`config.mk`:
```
export PLATFORM = asap7
export DESIGN_NAME = reg_status_file
export DESIGN_NICKNAME = d
export VERILOG_FILES = /design/src/rtl/reg_status_file.sv
export SDC_FILE = /design/constraint.sdc
export NUM_CORES = 2
export LEC_CHECK = 0
export ABC_AREA = 1
export BUFFER_PORTS_ARGS = -buffer_cell BUFx2_ASAP7_75t_R
export CAP_MARGIN = 20
export CORE_MARGIN = 1
export CORE_UTILIZATION = 51
export CORNER = TC
export CTS_BUF_LIST = BUFx8_ASAP7_75t_R
export DETAILED_ROUTE_END_ITERATION = 6
export GPL_TIMING_DRIVEN = 0
export HOLD_SLACK_MARGIN = 2.0
export PLACE_DENSITY = 0.69
export SLEW_MARGIN = 0
export SYNTH_ARGS = -nofsm -noshare
export SYNTH_HDL_FRONTEND = slang
export SYNTH_SLANG_ARGS = --single-unit
```
`constraint.sdc`:
```
# times in ps, capacitances in fF
create_clock -name clk_in -period 500 [get_ports clk_in]
set_clock_uncertainty 10 [all_clocks]
set_input_delay 75 -clock clk_in [delete_from_list [all_inputs] [get_ports clk_in]]
set_output_delay 75 -clock clk_in [all_outputs]
set_load 2 [all_outputs]
```
`src/rtl/reg_status_file.sv`:
```
// Architectural register file with per-register rename status (busy bit + ROB tag).
// Optional macro COMMIT_BYPASS_EN forwards a same-cycle matching commit to the read ports.
module reg_status_file #(
  parameter int REG_NUM     = 32,
  parameter int ENTRY_WIDTH = 5,
  parameter int XLEN        = 32
) (
  input  logic                   clk_in,
  input  logic                   rst_in,
  input  logic                   rdy_in,
  input  logic                   roll_back,
  input  logic                   rename_en,
  input  logic [4:0]             rename_rd,
  input  logic [ENTRY_WIDTH-1:0] rename_entry,
  input  logic [4:0]             rs1_idx,
  input  logic [4:0]             rs2_idx,
  output logic [XLEN-1:0]        rs1_val,
  output logic                   rs1_busy,
  output logic [ENTRY_WIDTH-1:0] rs1_tag,
  output logic [XLEN-1:0]        rs2_val,
  output logic                   rs2_busy,
  output logic [ENTRY_WIDTH-1:0] rs2_tag,
  input  logic                   rob_commit,
  input  logic                   rob_rd_valid,
  input  logic [4:0]             rob_rd_commit,
  input  logic [ENTRY_WIDTH-1:0] rob_entry_commit,
  input  logic [XLEN-1:0]        rob_result_commit
);

  logic [XLEN-1:0]        r_value [REG_NUM];
  logic                   r_busy  [REG_NUM];
  logic [ENTRY_WIDTH-1:0] r_tag   [REG_NUM];

  logic w_commit_wr;
  logic w_rename_wr;

  assign w_commit_wr = rob_commit && rob_rd_valid && (rob_rd_commit != 5'd0);
  assign w_rename_wr = rename_en && (rename_rd != 5'd0);

  // Later assignments override earlier ones: rollback beats rename, rename beats a commit's busy clear.
  always_ff @(posedge clk_in) begin
    if (rst_in) begin
      for (int i = 0; i < REG_NUM; i++) begin
        r_value[i] <= '0;
        r_busy[i]  <= 1'b0;
        r_tag[i]   <= '0;
      end
    end else if (rdy_in) begin
      if (w_commit_wr) begin
        r_value[rob_rd_commit] <= rob_result_commit;
        if (r_busy[rob_rd_commit] && (r_tag[rob_rd_commit] == rob_entry_commit))
          r_busy[rob_rd_commit] <= 1'b0;
      end
      if (roll_back) begin
        for (int i = 0; i < REG_NUM; i++)
          r_busy[i] <= 1'b0;
      end else if (w_rename_wr) begin
        r_busy[rename_rd] <= 1'b1;
        r_tag[rename_rd]  <= rename_entry;
      end
    end
  end

`ifdef COMMIT_BYPASS_EN
  logic w_bypass1;
  logic w_bypass2;

  assign w_bypass1 = w_commit_wr && !roll_back && (rob_rd_commit == rs1_idx) &&
                     r_busy[rs1_idx] && (r_tag[rs1_idx] == rob_entry_commit);
  assign w_bypass2 = w_commit_wr && !roll_back && (rob_rd_commit == rs2_idx) &&
                     r_busy[rs2_idx] && (r_tag[rs2_idx] == rob_entry_commit);
`endif

  always_comb begin
    rs1_val  = '0;
    rs1_busy = 1'b0;
    rs1_tag  = '0;
    if (rs1_idx != 5'd0) begin
      rs1_val  = r_value[rs1_idx];
      rs1_busy = r_busy[rs1_idx];
      rs1_tag  = r_tag[rs1_idx];
`ifdef COMMIT_BYPASS_EN
      if (w_bypass1) begin
        rs1_val  = rob_result_commit;
        rs1_busy = 1'b0;
      end
`endif
    end
  end

  always_comb begin
    rs2_val  = '0;
    rs2_busy = 1'b0;
    rs2_tag  = '0;
    if (rs2_idx != 5'd0) begin
      rs2_val  = r_value[rs2_idx];
      rs2_busy = r_busy[rs2_idx];
      rs2_tag  = r_tag[rs2_idx];
`ifdef COMMIT_BYPASS_EN
      if (w_bypass2) begin
        rs2_val  = rob_result_commit;
        rs2_busy = 1'b0;
      end
`endif
    end
  end

endmodule

```
# Yosys cells after proc, flatten, opt, wreduce, memory -nomap -nowiden
# Memories as Yosys holds them, arrays and structs flattened.
# Cells that the tools add are included.
# totals
ff_bits,0
mem_bits_rw,1216
input_bits,69
out_inout_bits,76
elab_cells,242
mem_count,3
# op_classes
n_eq_ne,32
muxes,70
n_bitwise,125
n_reduce_logical,12
# memory_table
name,words,width,read_ports,rd_ports_with_merged_regs,wr,line_no,source
r_value,32,32,2,0,32,30,logic [XLEN-1:0] r_value [REG_NUM];
r_tag,32,5,3,0,32,32,logic [ENTRY_WIDTH-1:0] r_tag [REG_NUM];
r_busy,32,1,3,0,32,31,logic r_busy [REG_NUM];
# op_table
op,n
$eq 5x5->1 const B,31
$mux 32,3
$and 1x1->1,62
$mux 1,60
$mux 5,7
$or 1x1->1,32
$reduce_or 32->1,1
$not 1->1,31
$reduce_bool 5->1,4
$eq 5x5->1,1
$reduce_or 5->1,1
$logic_and 1x1->1,4
$reduce_or 1->1,2

# Depth between registers and ports, before layout
# An unclocked memory read counts as a cell.
# logic_depth
word_depth,41
ltp_mapped,15
mapped_depth_nobuf,13

# Worst setup path before layout
# OpenSTA, ideal clock, no wires.
# synth_timing
path_kind,input-to-output
startpoint,in rs2_idx[1]
endpoint,out rs2_val[1]
t_arrival_ps,348.4
required_ps,415.0
setup_slack_ps,66.6
stages,10
path_buffers,3
cell_sequence,BUFx2 INVx1 BUFx2 BUFx2 AO21x1 AO21x1 OA211x2 OR3x1 AO21x1 OAI21x1
# synth_via
elab_chain_cells,2
word_cells_on_any_way,3
cone_classes,1 x mux; 1 x reduce/logical; 1 x memory
# synth_lines
item,line_no,source
"start, declared",16,"input logic [4:0] rs2_idx,"
$mem_v2 32x32 or $reduce_bool 5->1 (tied branches),--,
$mux 32 (*),95,if (rs2_idx != 5'd0) begin
"end, declared",20,"output logic [XLEN-1:0] rs2_val,"
# Mark *: on every way between the ends. The rest lies on a longest branch, timed or not.

# Worst setup path after layout
# layout_timing
startpoint,in rs2_idx[0]
endpoint,out rs2_val[5]
# The elaborated chain is that of the path after synthesis.

==> impl_metrics.py <==
metrics = {
    "clocking": {
        "clk_pin_slew_ps": 15,
        "cts_max_level": 4,
        "cts_tree": "done",
        "clk_latency_ps": 122,
        "clock-sinks": 1179,
        "cts_buffer_depth": 3,
        "cts_root_buffer": "BUFx8",
        "cts_buffers": 147,
    },
    "sta": {
        "finalHoldViolCount": 0,
        "finalCritPeriodShare_pct": 105.5,
        "slew_viol_final": 0,
        "worst_pin_slew_ps": 169.5,
        "worst_slack_ps": -27.34,
        "fmax_mhz": 1896,
        "relSlewSlack_pct": 47.03,
        "finalSetupViolCount": 67,
        "post-route-min-period_ps": 527.3,
        "rsz0062_at_grt": "true",
        "fin_hold_ws_ps": 6.151,
    },
    "outcome": {
        "outcome": "complete, but fails checks",
        "violations": "design-rule violations, negative setup slack",
    },
    "synthesis": {
        "synth_warnings": 1,
        "syn_avg_cell_area_um2": 0.1192,
        "synth_ff_type": "DFFHQNx1",
        "synth_nets": 8317,
        "ys_types": 37,
        "ys_ff_latch": 1179,
        "syn_inst": 8248,
        "ys_seq_area_share_pct": 34.98,
        "async_reset_ff_share_pct": 0,
        "syn_area_um2": 983.0,
    },
    "layout": {
        "multi_input_area_um2": 510.8,
        "fin_util_pct": 55.23,
        "fin_nets": 8698,
        "regArea_um2": 343.8,
        "layout-drive-gt1-share_pct": 29.10,
        "diodes": 0,
        "n_fill_cell": 10372,
        "area_growth_pct": 7.762,
    },
    "pwr": {
        "finalPower_w": 0.006464,
        "peakVddDrop_uv": 2719,
        "powerDensity_nw_per_um2": 6102,
        "p_leak_nw": 925.6,
    },
    "critical_path": {
        "rr_worst_depth": 13,
        "cp_max_fo": 10,
        "crit_path_end_kind": "output pin",
        "worst_ep_required_time_ps": 415,
        "path_class": "input pin to output pin",
        "r2r_end": "r_busy[7]$_DFF_P_",
        "r2r_start": "r_tag[5][0]$_SDFFCE_PN0P_",
        "cp-start-kind": "input pin",
        "critPathArrivalTime_ps": 442,
        "r2r_setup_slack_ps": 132,
    },
    "floorplan": {
        "die_y_um": 45.90,
        "die_width_um": 45.90,
        "rows": 162,
        "start_util_pct": 51.25,
        "io_pins": 145,
        "dieArea_um2": 2107,
        "core_um2": 1918,
    },
    "grt": {
        "grt_max_degree": 17,
        "globalRoute.totalOverflow": 0,
        "grt_pass1_wl_um": 75580,
        "grt_pass1_vias": 83399,
        "grt.total_usage_pct": 33.35,
    },
    "route": {
        "drtIter0Drc": 5628,
        "drt.antenna.violating_nets": 0,
        "drtPass1Iterations": 7,
        "num_vias": 112521,
        "m4WireLength_um": 15200,
        "wl_m3_um": 22570,
        "routedWlPerCell_um": 6.796,
        "wl_m2_um": 12400,
        "drc_errors": 3,
        "vias_per_cell": 12.30,
        "drt_wl_total_um": 62160,
    },
    "hold_path": {
        "holdCritStartpoint": "rob_result_commit[6]",
        "min_path_type": "input pin to flop",
        "whs_endpoint": "r_value[14][6]$_SDFFCE_PN0P_",
        "hold_depth": 4,
    },
    "placement": {
        "dpl.hpwl_um": 43930,
        "place.port_buffers": 136,
        "place_congestion": 0.8655,
    },
    "job": {
        "cap_viol_max_count": 0,
    },
}
==> what timing repair did <==
item                                   CTS  global route
pin swaps                                2             6
hold buffers                            79             0
setup buffers                            5            11
setup endpoints to repair               76            68
resized for setup                      411           110
gates cloned                             0             2
endpoints found under the hold margin   41             0
==> registers in the layout, summed over array words and instances, names as in the netlist <==
name,count
r_busy,32
r_tag,155
r_value,992
==> layout by cell type (no fill, tap or decap), types with 48 or more instances in the layout <==
cell type / Yosys / routed
BUFx3: 15 / 166
NOR2x1: 287 / 281
DFFHQNx1: 1179 / 1179
AO32x1: 1231 / 1231
BUFx8: 0 / 179
OAI21x1: 160 / 160
AO221x1: 313 / 313
BUFx2: 917 / 855
OA21x2: 860 / 860
AND2x2: 77 / 77
OA211x2: 165 / 165
BUFx4f: 5 / 89
INVx1: 1295 / 1336
AOI21x1: 93 / 93
AO21x1: 859 / 856
NAND2x1: 473 / 473
OR3x1: 89 / 89
AND3x1: 48 / 48
BUFx6f: 17 / 66
==> power breakdown <==
| part | switching (W) | internal [W] | total (W) |
|---|---|---|---|
| registers | 0.00000400 | 0.00281 | 0.00281 |
| clock network | 0.00112 | 0.00124 | 0.00237 |
| logic | 0.000874 | 0.000409 | 0.00128 |
==> routing by layer <==
metal / GRT usage [%] / vias to the layer above / share of wire (%)
M6: 2.563 / 262 / 3.4
M4: 31.42 / 6834 / 24
M5: 28.22 / 1741 / 15
M1: - / 30709 / -
M2: 53.05 / 54300 / 20
M7: 1.316 / - / 0.87
M3: 54.01 / 18675 / 36
==> cell families (layout without fill, tap and decap cells) <==
group	after synthesis	in the layout	share of synthesized area (%)
buffers and inverters	2261	2753	13.10
AND/OR/NAND/NOR	1037	1037	9.615
flip-flops	1179	1179	34.98
AO/OA/AOI/OAI	3771	3771	42.31
==> Yosys cell counts (all sizes together) (89+ instances only) <==
master / count / area (µm²)
INV: 1304 / 57.21
AO32: 1231 / 143.6
DFFHQN: 1179 / 343.8
BUF: 957 / 71.57
OA21: 860 / 87.77
AO21: 859 / 75.15
NAND2: 476 / 41.82
AO221: 313 / 45.64
NOR2: 289 / 25.40
OA211: 165 / 19.25
OAI21: 160 / 18.66
AOI21: 93 / 10.85
OR3: 89 / 7.786
==> critical path: stages <==
cell and delay [ps]:
BUFx3 25, INVx4 22, NOR2x2 19, BUFx2 46
BUFx4f 42, AO221x1 48, OA21x2 26, AO21x1 36
AO21x1 38, BUFx2 28
==> cell type report <==
| cell class | count | share of cell area [%] |
|---|---|---|
| sequential | 1179 | 32.46 |
| tap | 406 | 1.118 |
| multi-input combinational | 4808 | 48.22 |
| inverter | 1304 | 5.424 |
| timing repair buffer | 232 | 1.641 |
| clock buffer | 179 | 2.957 |
| timing repair inverter | 1 | 0.005506 |
| clock inverter | 81 | 0.4184 |
| buffer | 956 | 7.759 |
==> through the flow <==
stage	std cells	setup slack [ps]	instance area, µm²	TNS [ps]
floorplan	8248	66.60	983.0	0
global placement	8790	-120.7	1005	-21107
detailed placement	8790	-122.5	1005	-22596
CTS	9134	-3.182	1055	-6.582
global route	9146	-4.837	1059	-30.24
finish	9146	-27.34	1059	-803.7
==> worst max-delay path by stage <==
stage	from	slack (ps)	cells past startpoint	end
CTS	rs1_idx[0]	-3	11	rs1_val[14]
finish	rs2_idx[0]	-27	10	rs2_val[5]
global route	rs2_idx[0]	-5	11	rs2_val[7]
detailed placement	rs1_idx[1]	-123	10	rs1_val[14]
floorplan	rs2_idx[1]	67	10	rs2_val[1]
global placement	rs1_idx[1]	-121	10	rs1_val[14]
No activity file was read; power rests on OpenSTA's default activity.
